Note: the PDK is modified. The flow below ran on ASAP7 with modified .lib files, in which the cells' delays, pin capacitances and power were randomly rescaled. The results are therefore not those of the original ASAP7. The other PDK files (.lef, .gds, wire RC) are unchanged.

## src/rtl/core_lsu.sv

```systemverilog
// -----------------------------------------------------------------------------
// core_lsu : load/store unit for the core's M stage.
//
// Stores are placed in an in-order store buffer and retire to memory in the
// background, so a store never waits for the memory port. Loads are either
// forwarded from the buffer (optional) or wait for the buffer to drain and
// then read the shared data memory.
//
// Optional feature macro: LSU_STORE_FWD_EN
//   defined   : a load that matches a buffered store returns the youngest
//               matching data one cycle after acceptance, no memory access.
//   undefined : every load drains the buffer and then reads memory; the
//               address compare logic is not built.
//
// Parameters
//   DATA_WIDTH  data width (default 8)
//   ADDR_WIDTH  address width (default 12)
//   SB_DEPTH    store-buffer entries, power of two, >= 2 (default 4)
//
// Ports
//   clk, reset          clock, synchronous active-high reset
//   req_valid/op/addr/wr_data, req_ready
//                       pipeline request (op 01 = LD, 10 = ST, else no-op)
//   ld_valid, ld_data   load result pulse / held load data
//   sb_empty, sb_count  buffer status
//   enable_M, addr_M, wr_data_M, rd_data_M, ready_M
//                       memory port (enable 01 = read, 10 = write, 00 = idle)
// -----------------------------------------------------------------------------
module core_lsu #(
    parameter int DATA_WIDTH = 8,
    parameter int ADDR_WIDTH = 12,
    parameter int SB_DEPTH   = 4
) (
    input  logic                          clk,
    input  logic                          reset,
    input  logic                          req_valid,
    input  logic [1:0]                    req_op,
    input  logic [ADDR_WIDTH-1:0]         req_addr,
    input  logic [DATA_WIDTH-1:0]         req_wr_data,
    output logic                          req_ready,
    output logic                          ld_valid,
    output logic [DATA_WIDTH-1:0]         ld_data,
    output logic                          sb_empty,
    output logic [$clog2(SB_DEPTH):0]     sb_count,
    output logic [1:0]                    enable_M,
    output logic [ADDR_WIDTH-1:0]         addr_M,
    output logic [DATA_WIDTH-1:0]         wr_data_M,
    input  logic [DATA_WIDTH-1:0]         rd_data_M,
    input  logic                          ready_M
);

    localparam int PW = $clog2(SB_DEPTH);
    localparam int CW = PW + 1;

    localparam logic [CW-1:0] CNT_ZERO = {CW{1'b0}};
    localparam logic [CW-1:0] CNT_ONE  = CW'(1);
    localparam logic [CW-1:0] CNT_FULL = CW'(SB_DEPTH);
    localparam logic [PW-1:0] PTR_ONE  = PW'(1);

    localparam logic [1:0] OP_LD   = 2'b01;
    localparam logic [1:0] OP_ST   = 2'b10;
    localparam logic [1:0] EN_IDLE = 2'b00;
    localparam logic [1:0] EN_RD   = 2'b01;
    localparam logic [1:0] EN_WR   = 2'b10;

    typedef enum logic [1:0] {
        RUN      = 2'd0,
        LD_DRAIN = 2'd1,
        LD_ISSUE = 2'd2,
        LD_RESP  = 2'd3
    } state_t;

    state_t                 state_r, state_s;
    logic [ADDR_WIDTH-1:0]  sb_addr_r [SB_DEPTH];
    logic [DATA_WIDTH-1:0]  sb_data_r [SB_DEPTH];
    logic [PW-1:0]          head_r, tail_r;
    logic [CW-1:0]          count_r;
    logic [ADDR_WIDTH-1:0]  ld_addr_r;
    logic [DATA_WIDTH-1:0]  ld_data_r;
    logic                   ld_valid_r;

    logic                   req_ready_s;
    logic [1:0]             enable_s;
    logic [ADDR_WIDTH-1:0]  addr_s;
    logic [DATA_WIDTH-1:0]  wdata_s;
    logic                   accept_s, st_acc_s, ld_acc_s, retire_s, drained_s;
    logic                   fwd_hit_s;
    logic [DATA_WIDTH-1:0]  fwd_data_s;

    assign accept_s = req_valid & req_ready_s;
    assign st_acc_s = accept_s & (req_op == OP_ST);
    assign ld_acc_s = accept_s & (req_op == OP_LD);
    assign retire_s = ready_M & (enable_s == EN_WR);
    // The buffer is (or becomes at this edge) empty with no write left over.
    assign drained_s = (count_r == CNT_ZERO) | ((count_r == CNT_ONE) & retire_s);

    // Port-side outputs: derived from the registered state and count only.
    always_comb begin
        req_ready_s = 1'b0;
        enable_s    = EN_IDLE;
        addr_s      = sb_addr_r[head_r];
        wdata_s     = sb_data_r[head_r];
        case (state_r)
            RUN: begin
                req_ready_s = (count_r != CNT_FULL);
                if (count_r != CNT_ZERO) begin
                    enable_s = EN_WR;
                end else begin
                    enable_s = EN_IDLE;
                end
            end
            LD_DRAIN: begin
                if (count_r != CNT_ZERO) begin
                    enable_s = EN_WR;
                end else begin
                    enable_s = EN_IDLE;
                end
            end
            LD_ISSUE: begin
                enable_s = EN_RD;
                addr_s   = ld_addr_r;
                wdata_s  = {DATA_WIDTH{1'b0}};
            end
            LD_RESP: begin
                enable_s = EN_IDLE;
            end
            default: begin
                enable_s = EN_IDLE;
            end
        endcase
    end

`ifdef LSU_STORE_FWD_EN
    logic [SB_DEPTH-1:0] fwd_match_s;

    // Per-slot match in age order (slot k = k-th oldest entry).
    always_comb begin
        fwd_match_s = {SB_DEPTH{1'b0}};
        for (int k = 0; k < SB_DEPTH; k++) begin
            fwd_match_s[k] = (CW'(k) < count_r) &&
                             (sb_addr_r[head_r + PW'(k)] == req_addr);
        end
    end

    // Youngest match wins: later (younger) slots overwrite earlier ones.
    always_comb begin
        fwd_hit_s  = |fwd_match_s;
        fwd_data_s = {DATA_WIDTH{1'b0}};
        for (int k = 0; k < SB_DEPTH; k++) begin
            fwd_data_s = fwd_match_s[k] ? sb_data_r[head_r + PW'(k)] : fwd_data_s;
        end
    end
`else
    assign fwd_hit_s  = 1'b0;
    assign fwd_data_s = {DATA_WIDTH{1'b0}};
`endif

    // Next-state logic of the load sequencing FSM.
    always_comb begin
        state_s = state_r;
        case (state_r)
            RUN: begin
                if (ld_acc_s && !fwd_hit_s) begin
                    if (drained_s) begin
                        state_s = LD_ISSUE;
                    end else begin
                        state_s = LD_DRAIN;
                    end
                end else begin
                    state_s = RUN;
                end
            end
            LD_DRAIN: begin
                if (drained_s) begin
                    state_s = LD_ISSUE;
                end else begin
                    state_s = LD_DRAIN;
                end
            end
            LD_ISSUE: begin
                if (ready_M) begin
                    state_s = LD_RESP;
                end else begin
                    state_s = LD_ISSUE;
                end
            end
            LD_RESP: begin
                state_s = RUN;
            end
            default: begin
                state_s = RUN;
            end
        endcase
    end

    // Control registers: FSM state, FIFO pointers/count, load result.
    always_ff @(posedge clk) begin
        if (reset) begin
            state_r    <= RUN;
            head_r     <= {PW{1'b0}};
            tail_r     <= {PW{1'b0}};
            count_r    <= CNT_ZERO;
            ld_addr_r  <= {ADDR_WIDTH{1'b0}};
            ld_data_r  <= {DATA_WIDTH{1'b0}};
            ld_valid_r <= 1'b0;
        end else begin
            state_r    <= state_s;
            ld_valid_r <= 1'b0;
            if (st_acc_s) begin
                tail_r <= tail_r + PTR_ONE;
            end
            if (retire_s) begin
                head_r <= head_r + PTR_ONE;
            end
            case ({st_acc_s, retire_s})
                2'b10:   count_r <= count_r + CNT_ONE;
                2'b01:   count_r <= count_r - CNT_ONE;
                default: count_r <= count_r;
            endcase
            if (ld_acc_s) begin
                ld_addr_r <= req_addr;
            end
            if (ld_acc_s && fwd_hit_s) begin
                ld_data_r  <= fwd_data_s;
                ld_valid_r <= 1'b1;
            end else if ((state_r == LD_ISSUE) && ready_M) begin
                ld_data_r  <= rd_data_M;
                ld_valid_r <= 1'b1;
            end
        end
    end

    // Buffer storage: an accepted store is written at the tail slot.
    always_ff @(posedge clk) begin
        if (st_acc_s) begin
            sb_addr_r[tail_r] <= req_addr;
            sb_data_r[tail_r] <= req_wr_data;
        end
    end

    assign req_ready = req_ready_s;
    assign enable_M  = enable_s;
    assign addr_M    = addr_s;
    assign wr_data_M = wdata_s;
    assign ld_valid  = ld_valid_r;
    assign ld_data   = ld_data_r;
    assign sb_count  = count_r;
    assign sb_empty  = (count_r == CNT_ZERO) & (enable_s != EN_WR);

endmodule
```

## config.mk

```make
export PLATFORM = asap7
export DESIGN_NAME = core_lsu
export DESIGN_NICKNAME = d
export VERILOG_FILES = /design/src/rtl/core_lsu.sv
export SDC_FILE = /design/constraint.sdc
export NUM_CORES = 1
export LEC_CHECK = 0
export BUFFER_PORTS_ARGS = -buffer_cell BUFx4_ASAP7_75t_R
export CAP_MARGIN = 20
export CELL_PAD_IN_SITES_DETAIL_PLACEMENT = 1
export CELL_PAD_IN_SITES_GLOBAL_PLACEMENT = 1
export CORE_ASPECT_RATIO = 1.25
export CORE_MARGIN = 1
export CORE_UTILIZATION = 42
export CORNER = TC
export CTS_CLUSTER_DIAMETER = 25
export DETAILED_ROUTE_END_ITERATION = 8
export GPL_TIMING_DRIVEN = 0
export PLACE_DENSITY = 0.9
export REMOVE_ABC_BUFFERS = 1
export SKIP_LAST_GASP = 1
export SLEW_MARGIN = 20
export SYNTH_ARGS = -nofsm -noshare
export SYNTH_HDL_FRONTEND = slang
export SYNTH_SLANG_ARGS = --single-unit
export TC_NLDM_LIB_FILES = /design/modified/asap7sc7p5t_AO_RVT_TT_nldm_211120.lib /design/modified/asap7sc7p5t_INVBUF_RVT_TT_nldm_220122.lib /design/modified/asap7sc7p5t_OA_RVT_TT_nldm_211120.lib /design/modified/asap7sc7p5t_SIMPLE_RVT_TT_nldm_211120.lib /design/modified/asap7sc7p5t_SEQ_RVT_TT_nldm_220123.lib
```

## constraint.sdc

```tcl
# times in ps, capacitances in fF
create_clock -name clk -period 350 [get_ports clk]
set_input_delay 87.5 -clock clk [delete_from_list [all_inputs] [get_ports clk]]
set_output_delay 87.5 -clock clk [all_outputs]
set_load 1 [all_outputs]
```

## asap7_excerpts/config.mk

```make
# From asap7/config.mk (excerpt)
# The design's config.mk overrides what is set with ?=.
export DONT_USE_CELLS          = *x1p*_ASAP7* *xp*_ASAP7*
export DONT_USE_CELLS          += SDF* ICG*
export PLACE_DENSITY ?= 0.60
export MIN_ROUTING_LAYER       ?= M2
export MIN_CLK_ROUTING_LAYER   ?= M4
export MAX_ROUTING_LAYER       ?= M7
```

## asap7_excerpts/tech.lef

```lef
# From asap7/lef/asap7_tech_1x_201209.lef (excerpt)
LAYER M1
  TYPE ROUTING ;
  DIRECTION VERTICAL ;
  PITCH 0.036 ;
  WIDTH 0.018 ;
END M1
LAYER M2
  TYPE ROUTING ;
  DIRECTION HORIZONTAL ;
  WIDTH 0.018 ;
  PITCH 0.045 0.036 ;
END M2
LAYER M3
  TYPE ROUTING ;
  DIRECTION VERTICAL ;
  PITCH 0.036 ;
  WIDTH 0.018 ;
END M3
LAYER M4
  TYPE ROUTING ;
  DIRECTION HORIZONTAL ;
  PITCH 0.048 ;
  WIDTH 0.024 ;
END M4
LAYER M5
  TYPE ROUTING ;
  DIRECTION VERTICAL ;
  PITCH 0.048 ;
  WIDTH 0.024 ;
END M5
LAYER M6
  TYPE ROUTING ;
  DIRECTION HORIZONTAL ;
  PITCH 0.064 ;
  WIDTH 0.032 ;
END M6
LAYER M7
  TYPE ROUTING ;
  DIRECTION VERTICAL ;
  PITCH 0.064 ;
  WIDTH 0.032 ;
  TYPE ROUTING ;
  DIRECTION VERTICAL ;
END M7
# From asap7/lef/asap7sc7p5t_28_R_1x_220121a.lef (excerpt)
SITE asap7sc7p5t
  CLASS CORE ;
  SIZE 0.054 BY 0.270 ;
END asap7sc7p5t
```

## asap7_excerpts/setRC.tcl

```tcl
# From asap7/setRC.tcl (excerpt)
# kohm/um and fF/um, for estimates until the routed wires are extracted.
set_layer_rc -layer M2 -resistance 4.62311E-02 -capacitance 1.84542E-01
set_layer_rc -layer M3 -resistance 3.63251E-02 -capacitance 1.53955E-01
set_layer_rc -layer M4 -resistance 2.03083E-02 -capacitance 1.89434E-01
set_layer_rc -layer M5 -resistance 1.93005E-02 -capacitance 1.71593E-01
set_layer_rc -layer M6 -resistance 1.18619E-02 -capacitance 1.76146E-01
set_layer_rc -layer M7 -resistance 1.25311E-02 -capacitance 1.47030E-01
set_wire_rc -signal -resistance 3.23151E-02 -capacitance 1.73323E-01
set_wire_rc -clock -resistance 5.13971E-02 -capacitance 1.44549E-01
```

## asap7_excerpts/modified/cells.lib

```liberty
/* Modified .lib (not the original ASAP7 values) */
/* Excerpt of the modified library that the flow read. It holds, for a selection of cell families,
   the type with the most instances after synthesis (run 1). Some cells of the worst setup path
   after synthesis (run 1) are included. Some of that path's arcs have their delay table, with only
   the index points near the path's slews and loads. The other tables are samples, cut to their
   first index points. All files have the units and conditions of the first. Everything else is left
   out. */
/* /design/modified/asap7sc7p5t_AO_RVT_TT_nldm_211120.lib (modified) */
library (asap7sc7p5t_AO_RVT_TT_nldm_211120) {
  delay_model : table_lookup;
  capacitive_load_unit (1,ff);
  leakage_power_unit : "1pW";
  time_unit : "1ps";
  voltage_unit : "1V";
  nom_voltage : 0.7;
  lu_table_template (delay_template_7x7_x1) {
    variable_1 : input_net_transition;
    variable_2 : total_output_net_capacitance;
  }
  cell (AO21x1_ASAP7_75t_R) {
    area : 0.08748;
    leakage_power () {
      value : 93.4264;
    }
    pin (Y) {
      direction : output;
      function : "(A1 * A2) + (B)";
      max_capacitance : 46.08;
    }
    pin (A1) {
      direction : input;
      capacitance : 0.428139;
    }
    pin (A2) {
      direction : input;
      capacitance : 0.438915;
    }
    pin (B) {
      direction : input;
      capacitance : 0.439467;
    }
  }
  cell (AOI21x1_ASAP7_75t_R) {
    area : 0.11664;
    pin (Y) {
      direction : output;
      function : "(!A1 * !B) + (!A2 * !B)";
      max_capacitance : 23.04;
      timing () {
        related_pin : "A2";
        timing_sense : negative_unate;
        timing_type : combinational;
        cell_rise (delay_template_7x7_x1) {
          index_1 ("10, 20, 40, 80");
          index_2 ("0.72, 1.44");
          values ( \
            "13.3684, 16.662", \
            "16.2337, 19.7452", \
            "20.3279, 24.5595", \
            "26.1305, 31.4137" \
          );
        }
      }
    }
    pin (A1) {
      direction : input;
      capacitance : 0.85664;
    }
    pin (A2) {
      direction : input;
      capacitance : 0.741733;
    }
    pin (B) {
      direction : input;
      capacitance : 0.873465;
    }
  }
}
/* /design/modified/asap7sc7p5t_INVBUF_RVT_TT_nldm_220122.lib (modified) */
library (asap7sc7p5t_INVBUF_RVT_TT_nldm_211120) {
  lu_table_template (delay_template_7x7_x1) {
    variable_1 : input_net_transition;
    variable_2 : total_output_net_capacitance;
  }
  cell (BUFx2_ASAP7_75t_R) {
    area : 0.0729;
    leakage_power () {
      value : 87.3126;
    }
    pin (Y) {
      direction : output;
      function : "A";
      max_capacitance : 92.16;
      timing () {
        related_pin : "A";
        timing_sense : positive_unate;
        timing_type : combinational;
        cell_fall (delay_template_7x7_x1) {
          index_1 ("10, 20, 40, 80");
          index_2 ("1.44, 2.88, 5.76, 11.52");
          values ( \
            "23.7821, 27.4051, 33.616, 45.0368", \
            "28.1245, 31.6465, 37.7783, 49.3195", \
            "35.7201, 39.4375, 45.6727, 57.1396", \
            "46.1977, 50.2027, 56.7589, 68.3496" \
          );
        }
      }
    }
    pin (A) {
      direction : input;
      capacitance : 0.475508;
    }
  }
  cell (INVx1_ASAP7_75t_R) {
    area : 0.04374;
    leakage_power () {
      value : 21.4867;
    }
    pin (Y) {
      direction : output;
      function : "!A";
      max_capacitance : 46.08;
      timing () {
        related_pin : "A";
        timing_sense : negative_unate;
        timing_type : combinational;
        cell_fall (delay_template_7x7_x1) {
          index_1 ("20, 40, 80");
          index_2 ("0.72, 1.44, 2.88");
          values ( \
            "14.3507, 18.9915, 26.1304", \
            "18.842, 25.3081, 34.9081", \
            "24.6477, 33.6794, 47.1392" \
          );
        }
      }
    }
    pin (A) {
      direction : input;
      capacitance : 0.595131;
    }
  }
}
/* /design/modified/asap7sc7p5t_OA_RVT_TT_nldm_211120.lib (modified) */
library (asap7sc7p5t_OA_RVT_TT_nldm_211120) {
  lu_table_template (delay_template_7x7_x1) {
    variable_1 : input_net_transition;
    variable_2 : total_output_net_capacitance;
  }
  power_lut_template (power_template_7x7_x1) {
    variable_1 : input_transition_time;
    variable_2 : total_output_net_capacitance;
  }
  cell (OA21x2_ASAP7_75t_R) {
    area : 0.10206;
    leakage_power () {
      value : 103.137;
    }
    pin (Y) {
      direction : output;
      function : "(A1 * B) + (A2 * B)";
      max_capacitance : 92.16;
      timing () {
        related_pin : "A1";
        timing_sense : positive_unate;
        timing_type : combinational;
        cell_rise (delay_template_7x7_x1) {
          index_1 ("5, 10, 20");
          index_2 ("1.44, 2.88");
          values ( \
            "21.6659, 25.4541", \
            "23.2281, 27.0137", \
            "26.6284, 30.3565" \
          );
        }
      }
      internal_power () {
        related_pin : "B";
        when : "(!A1 * A2)";
        rise_power (power_template_7x7_x1) {
          index_1 ("5, 10");
          index_2 ("1.44, 2.88");
          values ( \
            "0.085816, 0.089963", \
            "0.0839865, 0.0880085" \
          );
        }
      }
    }
    pin (A1) {
      direction : input;
      capacitance : 0.604606;
    }
    pin (A2) {
      direction : input;
      capacitance : 0.637531;
    }
    pin (B) {
      direction : input;
      capacitance : 0.624193;
    }
  }
}
/* /design/modified/asap7sc7p5t_SIMPLE_RVT_TT_nldm_211120.lib (modified) */
library (asap7sc7p5t_SIMPLE_RVT_TT_nldm_211120) {
  lu_table_template (delay_template_7x7_x1) {
    variable_1 : input_net_transition;
    variable_2 : total_output_net_capacitance;
  }
  power_lut_template (power_template_7x7_x1) {
    variable_1 : input_transition_time;
    variable_2 : total_output_net_capacitance;
  }
  cell (AND2x2_ASAP7_75t_R) {
    area : 0.08748;
    leakage_power () {
      value : 88.3737;
    }
    pin (Y) {
      direction : output;
      function : "(A * B)";
      max_capacitance : 92.16;
      timing () {
        related_pin : "A";
        timing_sense : positive_unate;
        timing_type : combinational;
        cell_rise (delay_template_7x7_x1) {
          index_1 ("5, 10, 20");
          index_2 ("1.44, 2.88, 5.76");
          values ( \
            "23.1535, 27.423, 34.8408", \
            "24.5967, 28.8534, 36.2997", \
            "27.3474, 31.5967, 39.0241" \
          );
        }
      }
    }
    pin (A) {
      direction : input;
      capacitance : 0.492993;
    }
    pin (B) {
      direction : input;
      capacitance : 0.536848;
    }
  }
  cell (NAND2x1_ASAP7_75t_R) {
    area : 0.08748;
    leakage_power () {
      value : 36.4942;
    }
    pin (Y) {
      direction : output;
      function : "(!A) + (!B)";
      max_capacitance : 46.08;
      timing () {
        related_pin : "A";
        timing_sense : negative_unate;
        timing_type : combinational;
        cell_rise (delay_template_7x7_x1) {
          index_1 ("20, 40, 80");
          index_2 ("1.44, 2.88, 5.76");
          values ( \
            "19.3171, 25.3257, 37.1393", \
            "26.0799, 33.1096, 45.0332", \
            "35.8929, 45.2707, 60.0973" \
          );
        }
      }
      internal_power () {
        related_pin : "B";
        rise_power (power_template_7x7_x1) {
          index_1 ("5, 10, 20");
          index_2 ("0.72, 1.44, 2.88");
          values ( \
            "0.104703, 0.108868, 0.112242", \
            "0.100584, 0.103847, 0.107622", \
            "0.0965093, 0.0989923, 0.102753" \
          );
        }
      }
    }
    pin (A) {
      direction : input;
      capacitance : 0.70303;
    }
    pin (B) {
      direction : input;
      capacitance : 0.703135;
    }
  }
  cell (NOR2x1_ASAP7_75t_R) {
    area : 0.08748;
    leakage_power () {
      value : 31.1839;
    }
    pin (Y) {
      direction : output;
      function : "(!A * !B)";
      max_capacitance : 46.08;
      timing () {
        related_pin : "A";
        timing_sense : negative_unate;
        timing_type : combinational;
        cell_rise (delay_template_7x7_x1) {
          index_1 ("5, 10");
          index_2 ("0.72, 1.44, 2.88");
          values ( \
            "16.9979, 22.1364, 32.2592", \
            "19.7518, 24.9308, 35.1062" \
          );
        }
      }
    }
    pin (A) {
      direction : input;
      capacitance : 0.791074;
    }
    pin (B) {
      direction : input;
      capacitance : 0.803572;
    }
  }
  cell (OR4x1_ASAP7_75t_R) {
    area : 0.10206;
    leakage_power () {
      value : 71.0615;
    }
    pin (Y) {
      direction : output;
      function : "(A) + (B) + (C) + (D)";
      max_capacitance : 46.08;
      timing () {
        related_pin : "A";
        timing_sense : positive_unate;
        timing_type : combinational;
        cell_rise (delay_template_7x7_x1) {
          index_1 ("5, 10");
          index_2 ("0.72, 1.44");
          values ( \
            "23.8888, 29.3151", \
            "26.8888, 32.2894" \
          );
        }
      }
    }
    pin (A) {
      direction : input;
      capacitance : 0.459055;
    }
    pin (B) {
      direction : input;
      capacitance : 0.424928;
    }
    pin (C) {
      direction : input;
      capacitance : 0.421788;
    }
    pin (D) {
      direction : input;
      capacitance : 0.436769;
    }
  }
  cell (XNOR2x2_ASAP7_75t_R) {
    area : 0.16038;
    leakage_power () {
      value : 165.576;
    }
    pin (Y) {
      direction : output;
      function : "(A * B) + (!A * !B)";
      max_capacitance : 92.16;
      timing () {
        related_pin : "A";
        timing_sense : positive_unate;
        timing_type : combinational;
        when : "B";
        cell_rise (delay_template_7x7_x1) {
          index_1 ("5, 10, 20");
          index_2 ("1.44, 2.88");
          values ( \
            "23.0144, 26.8985", \
            "24.2279, 28.1114", \
            "26.5906, 30.4612" \
          );
        }
      }
    }
    pin (A) {
      direction : input;
      capacitance : 0.719765;
    }
    pin (B) {
      direction : input;
      capacitance : 0.695858;
    }
  }
}
/* /design/modified/asap7sc7p5t_SEQ_RVT_TT_nldm_220123.lib (modified) */
library (asap7sc7p5t_SEQ_RVT_TT_nldm_220123) {
  lu_table_template (delay_template_7x7) {
    variable_1 : input_net_transition;
    variable_2 : total_output_net_capacitance;
  }
  power_lut_template (passive_power_template_7x1) {
    variable_1 : input_transition_time;
  }
  cell (DFFHQNx1_ASAP7_75t_R) {
    area : 0.2916;
    leakage_power () {
      value : 156.221;
    }
    pin (QN) {
      direction : output;
      function : "IQN";
      max_capacitance : 46.08;
      timing () {
        related_pin : "CLK";
        timing_sense : non_unate;
        timing_type : rising_edge;
        cell_rise (delay_template_7x7) {
          index_1 ("5, 10");
          index_2 ("1.44, 2.88, 5.76");
          values ( \
            "62.6278, 72.2308, 88.333", \
            "64.7225, 74.3276, 90.4277" \
          );
        }
      }
    }
    pin (CLK) {
      direction : input;
      capacitance : 0.332315;
      internal_power () {
        when : "(!D * !QN)";
        fall_power (passive_power_template_7x1) {
          index_1 ("5, 10");
          values ( \
            "0.327087, 0.325131" \
          );
        }
      }
    }
    pin (D) {
      direction : input;
      capacitance : 0.391175;
    }
    ff (IQN,IQNN) {
      clocked_on : "CLK";
      next_state : "!D";
    }
  }
}
```

# results with the modified .lib
**After elaboration in Yosys (flattened, before gate mapping)**

Memory sizes are Yosys's and may differ from the RTL's. A register that Yosys moved wholly into a read port is not among the register bits.
Cells that the tools add are included.

- Magnitude comparators: 0
- Muxes and demuxes: 17
- Multipliers: 0
- Bitwise gates (word level): 7
- Equality and inequality tests: 11
- Shifts and indexed selects: 0
- $add $sub $neg: 4
- Reduce and logical (&&, ||, !) cells: 6
- Divide/modulo/power cells: 0

Operator list:

| cell | count |
|---|---|
| 2-to-1 mux 2 bit | 7 |
| 2-to-1 mux 12 bit | 1 |
| == test 2 bit, second input constant | 5 |
| 2-to-1 mux 8 bit | 1 |
| one-hot mux 2 bit (4 select lines) | 1 |
| bitwise AND 1 bit | 6 |
| == test 2 x 1 -> 1 bit, second input constant | 3 |
| one-hot mux 2 bit (3 select lines) | 1 |
| one-hot mux 3 bit (2 select lines) | 1 |
| 2-to-1 mux 1 bit | 5 |
| adder 2 x 1 -> 2 bit, second input constant | 2 |
| adder 3 x 1 -> 3 bit, second input constant | 1 |
| == test 3 x 1 -> 1 bit, second input constant | 1 |
| logical NOT 3 bit | 1 |
| != test 3 bit, second input constant | 1 |
| nonzero test 3 bit | 1 |
| subtractor 3 x 1 -> 3 bit, second input constant | 1 |
| logical NOT 2 bit | 1 |
| != test 2 bit, second input constant | 1 |
| nonzero test 2 bit | 1 |
| OR reduction 2 bit | 1 |
| logical AND 1 bit | 1 |
| OR 1 bit | 1 |

- Bits in writable memories: 80
- Memories kept: 2
- ROM bits: 0
- Bits in registers: 30
- Input port bits: 34
- Latch bits: 0

Memory list:

| memory | words | bits a word | read ports | clocked after Yosys merged registers in | wr ports | RTL line | text |
|---|---|---|---|---|---|---|---|
| sb_addr_r | 4 | 12 | 1 | 1 | 1 | 74 | `logic [ADDR_WIDTH-1:0] sb_addr_r [SB_DEPTH];` |
| sb_data_r | 4 | 8 | 1 | 1 | 1 | 75 | `logic [DATA_WIDTH-1:0] sb_data_r [SB_DEPTH];` |

**Longest topological paths before layout**

Gate-level depths: netlist (run 1).

- Depth after elaboration: 10
- Gate-level depth with buffers: 8
- Depth with buffers taken out: 5

**Worst setup path before layout (run 1)**

OpenSTA, ideal clock, no wires.

- Path type: reg2out
- Start: reg state_r[1]
- End: out addr_M[10]
- Stages on the path, launching flop included: 7
- Path slack: -9.2 ps
- Buffers on the path: 2
- Data required time: 262.5 ps
- Arrival: 271.7 ps
- Cell sequence: DFFHQNx1 > INVx1 > NAND2x1 > INVx1 > BUFx2 > BUFx2 > AOI21x1

- Cells in the longest elaborated chain, start to end: 2

RTL lines:

| what | RTL line | text |
|---|---|---|
| start, declared | 73 | `state_t state_r, state_s;` |
| start signal, assigned | 207 | `state_r <= state_s;` |
| == test 2 bit | 103 | `case (state_r)` |
| 2-to-1 mux 12 bit | 103 |  |
| end, declared | 46 | `output logic [ADDR_WIDTH-1:0] addr_M,` |

Every way passes these cells.

**Use of the excerpt's cells after synthesis (run 1)**

Cells by type:

| library cell | count | area of all instances (um2) |
|---|---|---|
| NAND2x1 | 123 | 10.760 |
| DFFHQNx1 | 112 | 32.659 |
| OA21x2 | 90 | 9.185 |
| INVx1 | 60 | 2.624 |
| BUFx2 | 39 | 2.843 |
| AO21x1 | 23 | 2.012 |
| AOI21x1 | 16 | 1.866 |
| AND2x2 | 14 | 1.225 |
| OR4x1 | 4 | 0.408 |
| NOR2x1 | 4 | 0.350 |
| XNOR2x2 | 2 | 0.321 |
| other types (10) | 86 | 9.900 |
| all cells | 573 | 74.154 |

**Worst setup path after synthesis (run 1), arc by arc**

OpenSTA, ideal clock, no wires.

- Path type: reg2out
- Launch clock arrival: 0.0 ps

Arc by arc:

| library cell | pins | edges | input slew (ps) | output load (fF) | cell delay (ps) | arrival at the output (ps) |
|---|---|---|---|---|---|---|
| DFFHQNx1 | CLK->QN | rise->rise | 0.0 | 4.03 | 76.6 | 76.6 |
| INVx1 | A->Y | rise->fall | 56.4 | 1.84 | 31.8 | 108.4 |
| NAND2x1 | A->Y | fall->rise | 35.6 | 1.99 | 27.2 | 135.6 |
| INVx1 | A->Y | rise->fall | 30.4 | 2.49 | 28.4 | 164.0 |
| BUFx2 | A->Y | fall->fall | 33.0 | 5.44 | 42.2 | 206.2 |
| BUFx2 | A->Y | fall->fall | 27.2 | 7.67 | 44.4 | 250.7 |
| AOI21x1 | A2->Y | fall->rise | 35.5 | 1.00 | 21.0 | 271.7 |

- Arrival: 271.7 ps
- Data required time: 262.5 ps
- Path slack: -9.2 ps

# results with the modified .lib
==> impl_metrics.yaml, run 1 <==
setup_path:
  r2r_slack_ps: -53
  arrival_ps: 368
  r2r-start: "state_r[1]$_SDFF_PP0_"
  rr_worst_depth: 10
  worst_ep_required_time_ps: 263
  path_class: "flop to output pin"
  reg2reg_to: "sb_data_r[0][3]$_DFFE_PP_"
  crit_fanout: 10
  start_kind: "flop"
  endpoint_kind: "output pin"
clocking:
  clock_latency_ps: 79
  cts_root_buf: "BUFx4"
  cts_num_sinks: 112
  cts-htree-levels: 3
  clkSlewWorstSetupHoldPaths_ps: 34
  tritoncts: "built"
  cts_hold_buf: 0
  clock_path_buffers: 2
  cts_buffers: 9
synthesis:
  netlist.area_leader.share_pct: 44.0
  syn_avg_cell_area_sq_um: 0.129
  ys_top_cells_by_count: "123 x NAND2x1, 112 x DFFHQNx1, 90 x OA21x2, 63 x OA211x2, 60 x INVx1"
  yosysWarnings: 1
  synth_area_leaders: "DFFHQNx1 44%, NAND2x1 15%, OA21x2 12%"
  yosysTopAreaCell: "DFFHQNx1"
  syn-cell-area_sq_um: 74.2
  synth-main-ff-cell: "DFFHQNx1"
  syn_inst: 573
  ys_seq_area_share_pct: 44.0
  async_reset_ff_share_pct: 0
  synth_seq_cells: 112
  ys_types: 21
  yosysMostFrequentCell: "NAND2x1"
sta:
  tightest_slew_ps: 143
  fin_worst_skew_ps: 5.95
  setup_ws_ps: -105
  setup_viol_count_final: 119
  rsz0062_at_grt: "true"
  max_freq_mhz: 2200
  min_period_over_period_pct: 130
  slew_violations: 0
  slew_headroom_pct: 55.4
  fin_crit_ps: 455
  hold_viol: 0
  tns_ps: -5142
floorplan:
  die_height_um: 16.9
  die_w_um: 13.9
  rows: 54
  dieArea_sq_um: 234
  start_util_pct: 43.0
  coreArea_sq_um: 172
  io_pins: 70
grt:
  grt_max_degree: 28
  grt_overflow: 0
  grtUsageTotal_pct: 11.0
  grt_pass1_wl_um: 3170
  grt_pass1_vias: 5799
worst_hold_path:
  hp-start: "reset"
  min_path_cells: 2
  hold_path.class: "primary input to flop"
  hold_end: "state_r[1]$_SDFF_PP0_"
finish:
  syn2layout_area_growth_pct: 40.9
  layout-drive-gt1-share_pct: 65.0
  diodes: 0
  finalNetCount: 738
detailed_routing:
  drt_wl_total_um: 2140
  first_pass_iters: 4
  drt_iter0_markers: 124
  ant_nets: 0
  wl_per_cell_um: 2.62
  drc: 0
  num_vias: 5686
  drt-vias-per-instance: 6.96
place:
  dp_slack_ps: -168
  io_buffer_count: 69
  hpwl_um: 1150
  gp_congestion: 0.546
outcome:
  status: "complete, but fails checks"
  failed_checks: "setup timing"
pwr:
  power_density_nw_per_um2: 7100
  ir_drop_mv: 2.19
  leakagePower_nw: 76.8
flow_run:
  maxCapViolations: 0
-- how the worst max path moves through the flow --
stage | endpoint | slack, ps | depth (start not counted)
floorplan | wr_data_M[0] | -174 | 3
global placement | wr_data_M[1] | -360 | 4
detailed placement | addr_M[0] | -168 | 5
CTS | addr_M[10] | -95 | 8
global route | addr_M[5] | -118 | 8
finish | addr_M[5] | -105 | 8
-- metal layers --
| layer | up-vias | track usage [%] | wire length (um) |
|---|---|---|---|
| M7 | - | 0 | 0 |
| M2 | 3182 | 20.5 | 708 |
| M5 | 0 | 3.38 | 62 |
| M4 | 52 | 2.52 | 140 |
| M6 | 0 | 0 | 0 |
| M1 | 2170 | - | - |
| M3 | 282 | 26.4 | 1230 |
-- cells in the final DEF (no fill, tap or decap), drive strengths merged --
master    n
AND2     14
AND3      8
AO21     23
AO221     1
AOI21    16
BUF     169
DFFHQN  112
INV      66
NAND2   127
NOR2      5
NOR3      1
OA21     90
OA211    63
OAI21     3
OR3       4
OR4       4
OR5       1
XNOR2     2
-- critical path, cell delays in order, from the launching register on --
cell and delay [ps]:
DFFHQNx2 90, BUFx6f 36, BUFx12f 25, NAND2x1 13, OA211x2 29, INVx1 11
OA211x2 36, AOI21x1 14, BUFx4 31
-- cell type report --
cell class,instances,area [sq um]
Clock buffer,12,1.21
Clock inverter,4,0.204
Fill cell,1115,67.9
Inverter,60,3.00
Multi-Input combinational cell,362,41.7
Sequential cell,112,32.7
Tap cell,108,3.15
Timing Repair Buffer,157,22.3
Timing Repair inverter,2,0.233
-- timing repair --
item / in CTS / in global routing
pin swaps: 18 / 10
resized for setup: 178 / 69
setup buffers: 53 / 14
setup endpoints to repair: 123 / 124
cloned: 7 / 0
-- stage by stage --
stage | utilization [%] | cells | power, mW | hold WS [ps] | instance area, sq um
global placement | 47.1 | 709 | 0.506 | 71.7 | 81.2
global route | 60.6 | 817 | 0.769 | 22.6 | 104
floorplan | - | 532 | 0.430 | 70.3 | 71.0
finish | 60.6 | 817 | 0.742 | 29.6 | 104
detailed placement | 49.3 | 737 | 0.520 | 72.3 | 85.1
CTS | 58.4 | 810 | 0.719 | 25.1 | 101
-- report_power, final --
group / total (mW) / switching (mW) / internal, mW
Sequential: 0.301 / 0.0422 / 0.259
Clock: 0.157 / 0.0993 / 0.0573
Combinational: 0.284 / 0.130 / 0.154
Total: 0.742 / 0.272 / 0.470
-- state kept, by name, summed over array words and instances, names as in the netlist, named ones only --
register,cells
tail_r,2
ld_data,8
ld_addr_r,12
sb_addr_r,48
sb_count,3
sb_data_r,32
head_r,2
ld_valid,1
state_r,2
-- kinds of logic after synthesis --
group | count (synthesis) | share of synthesized area (%)
flip-flops | 112 | 44.0
buffers and inverters | 101 | 7.77
XOR/XNOR | 2 | 0.433
AO/OA/AOI/OAI | 196 | 28.2
AND/OR/NAND/NOR | 162 | 19.6
(Power assumes the default switching activity.)
==> run 2: changes to the inputs <==
--- a/config.mk
+++ b/config.mk
@@ -11,12 +11,12 @@
 export CELL_PAD_IN_SITES_GLOBAL_PLACEMENT = 1
 export CORE_ASPECT_RATIO = 1.25
 export CORE_MARGIN = 1
-export CORE_UTILIZATION = 42
+export CORE_UTILIZATION = 45
 export CORNER = TC
 export CTS_CLUSTER_DIAMETER = 25
 export DETAILED_ROUTE_END_ITERATION = 8
 export GPL_TIMING_DRIVEN = 0
-export PLACE_DENSITY = 0.9
+export PLACE_DENSITY = 0.92
 export REMOVE_ABC_BUFFERS = 1
 export SKIP_LAST_GASP = 1
 export SLEW_MARGIN = 20
==> constraint.sdc (replaced) <==
# times in ps, capacitances in fF
create_clock -name clk -period 510 [get_ports clk]
set_input_delay 127.5 -clock clk [delete_from_list [all_inputs] [get_ports clk]]
set_output_delay 127.5 -clock clk [all_outputs]
set_load 1 [all_outputs]
# results with the modified .lib
==> run 2 against run 1 <==
  * The flow now finishes without violations
  * Flip-flop and latch count unchanged
  * Final cell count decreased by 7.3%
  * Register-to-register slack better by 66 ps
  * Total power down 39%
  * Global-route usage fell by 1.9 points
  * Non-clock buffer count is 53 lower
  * Hold slack better by 42 ps
  * Sequential share of layout area increased by 6.1 points
  * Sequential power shrank 34%
==> impl_metrics.yaml, run 2 (synthesized netlist as in run 1, its figures left out) <==
detailed_routing:
  first_pass_iters: 3
  ant_nets: 0
  drt-vias-per-instance: 6.88
  num_vias: 5211
  drt_iter0_markers: 129
  wl_per_cell_um: 2.12
  drt_wl_total_um: 1600
  drc: 0
grt:
  grt_max_degree: 26
  grt_pass1_vias: 5288
  grt_overflow: 0
  grt_pass1_wl_um: 2580
  grtUsageTotal_pct: 9.17
place:
  dpl_cell_area_sq_um: 85.4
  hpwl_um: 1140
  io_buffer_count: 69
  gp_congestion: 0.523
clocking:
  clock_latency_ps: 75
  tritoncts: "built"
  cts-htree-levels: 3
  clock_path_buffers: 2
  cts_num_sinks: 112
  cts_buffers: 9
  cts_hold_buf: 0
  cts_root_buf: "BUFx4"
  clkSlewWorstSetupHoldPaths_ps: 28
pwr:
  sw_frac_of_total_pct: 34.4
  leakagePower_nw: 54.1
  power_density_nw_per_um2: 5190
  power.internal_mw: 0.298
  power_frac_comb_pct: 34.0
  p_sw_mw: 0.156
  seqPwrFrac_pct: 43.7
  clock_power_share_pct: 22.3
  ir_drop_mv: 1.32
finish:
  largest_register_ffs: 48
  postLayoutCellArea_sq_um: 87.5
  finalNetCount: 682
  reg_top3: "sb_addr_r (48), sb_data_r (32), ld_addr_r (12)"
  final_common_cell: "NAND2x1"
  layout-drive-gt1-share_pct: 45.3
  syn2layout_area_growth_pct: 18.0
  top_register: "sb_addr_r"
  final_cell_mix: "122 x NAND2x1, 109 x DFFHQNx1, 90 x OA21x2, 78 x BUFx4, 63 x OA211x2"
  diodes: 0
  nFillCells: 1105
setup_path:
  crit_fanout: 25
  endpoint_kind: "output pin"
  start_kind: "flop"
  worst_ep_required_time_ps: 383
  path_class: "flop to output pin"
  arrival_ps: 372
floorplan:
  start_util_pct: 46.1
  io_pins: 70
  coreArea_sq_um: 161
  rows: 52
  die_height_um: 16.4
  dieArea_sq_um: 220
  die_w_um: 13.5
sta:
  whs_ps: 71.3
  setup_viol_count_final: 0
  min_period_over_period_pct: 97.9
  tightest_slew_ps: 121
  max_freq_mhz: 2000
  hold_viol: 0
  fin_worst_skew_ps: 3.47
  slew_headroom_pct: 62.0
  slew_violations: 0
  rsz0062_at_grt: "false"
  fin_crit_ps: 499
worst_hold_path:
  hold_path.class: "primary input to flop"
outcome:
  status: "complete, no violations"
flow_run:
  maxCapViolations: 0
[run 2: changes by cell type in the layout (fill, tap and decap cells not counted), moves of 3 or more]
| cell | change |
|---|---|
| BUFx3 | -13 |
| BUFx4f | +3 |
| BUFx12f | -26 |
| BUFx6f | -34 |
| BUFx4 | +16 |
| INVx2 | -8 |
| NAND2x2 | -93 |
| INVx1 | +11 |
| NAND2x1 | +92 |
[run 2: through the flow]
| stage | total power [mW] | utilization [%] | setup WS, ps | cells | setup TNS (ps) |
|---|---|---|---|---|---|
| after CTS | 0.456 | 54.4 | 7.35 | 757 | 0 |
| after global routing | 0.475 | 54.4 | 0.0241 | 757 | 0 |
| after global placement | 0.347 | 50.5 | -240 | 705 | -13847 |
| after detailed placement | 0.357 | 53.2 | -42.9 | 737 | -610 |
| after floorplan | 0.295 | - | -54.2 | 532 | -2232 |
| final | 0.454 | 54.4 | 10.6 | 757 | 0 |
[run 2: power groups by stage]
stage	Combinational, mW	Sequential (mW)	Clock, mW
floorplan	0.0913	0.204	0
global placement	0.141	0.206	0
detailed placement	0.151	0.206	0
CTS	0.156	0.199	0.102
global route	0.164	0.201	0.110
finish	0.154	0.198	0.101
[run 2: timing repair]
action / CTS / global route
cloned: 1 / 0
pin swaps: 1 / 0
resized for setup: 7 / 2
setup buffers: 3 / 0
endpoints found under the setup margin: 21 / 13
[run 2: layer usage]
layer	track usage, %	wire length, um	vias to the layer above
M2	19.3	585	2892
M1	-	-	2057
M4	1.98	117	33
M3	20.7	866	229
M7	0	0	-
M5	2.18	35	0
M6	0	0	0
[run 2: layout make-up]
type / instances / area (sq um) / area share [%]
flip-flops and latches: 112 / 32.7 / 37.4
inverters: 60 / 2.74 / 3.13
clock buffers: 11 / 1.14 / 1.30
clock inverters: 5 / 0.233 / 0.267
repair buffers: 104 / 11.7 / 13.4
multi-input cells: 361 / 35.9 / 41.1
well taps: 104 / 3.03 / 3.47
[run 2: path summary, 6_finish.rpt]
kind / from / endpoint / slack, ps / cells after the start
setup / recovery: flop / addr_M[0] / 11 / 6
hold / removal: reset / sb_count[1]$_SDFFE_PP0P_ / 71 / 2
hold reg to reg: sb_addr_r[3][4]$_DFFE_PP_ / sb_addr_r[3][4]$_DFFE_PP_ / 72 / 2
setup reg to reg: state_r[0]$_SDFF_PP0_ / sb_data_r[1][3]$_DFFE_PP_ / 13 / 9
[run 2: critical path, cell delays in order (launching register included)]
cell	delay (ps)
DFFHQNx2	89
BUFx16f	40
INVx4	43
AO21x1	36
OA211x2	30
AOI21x1	11
BUFx4	36
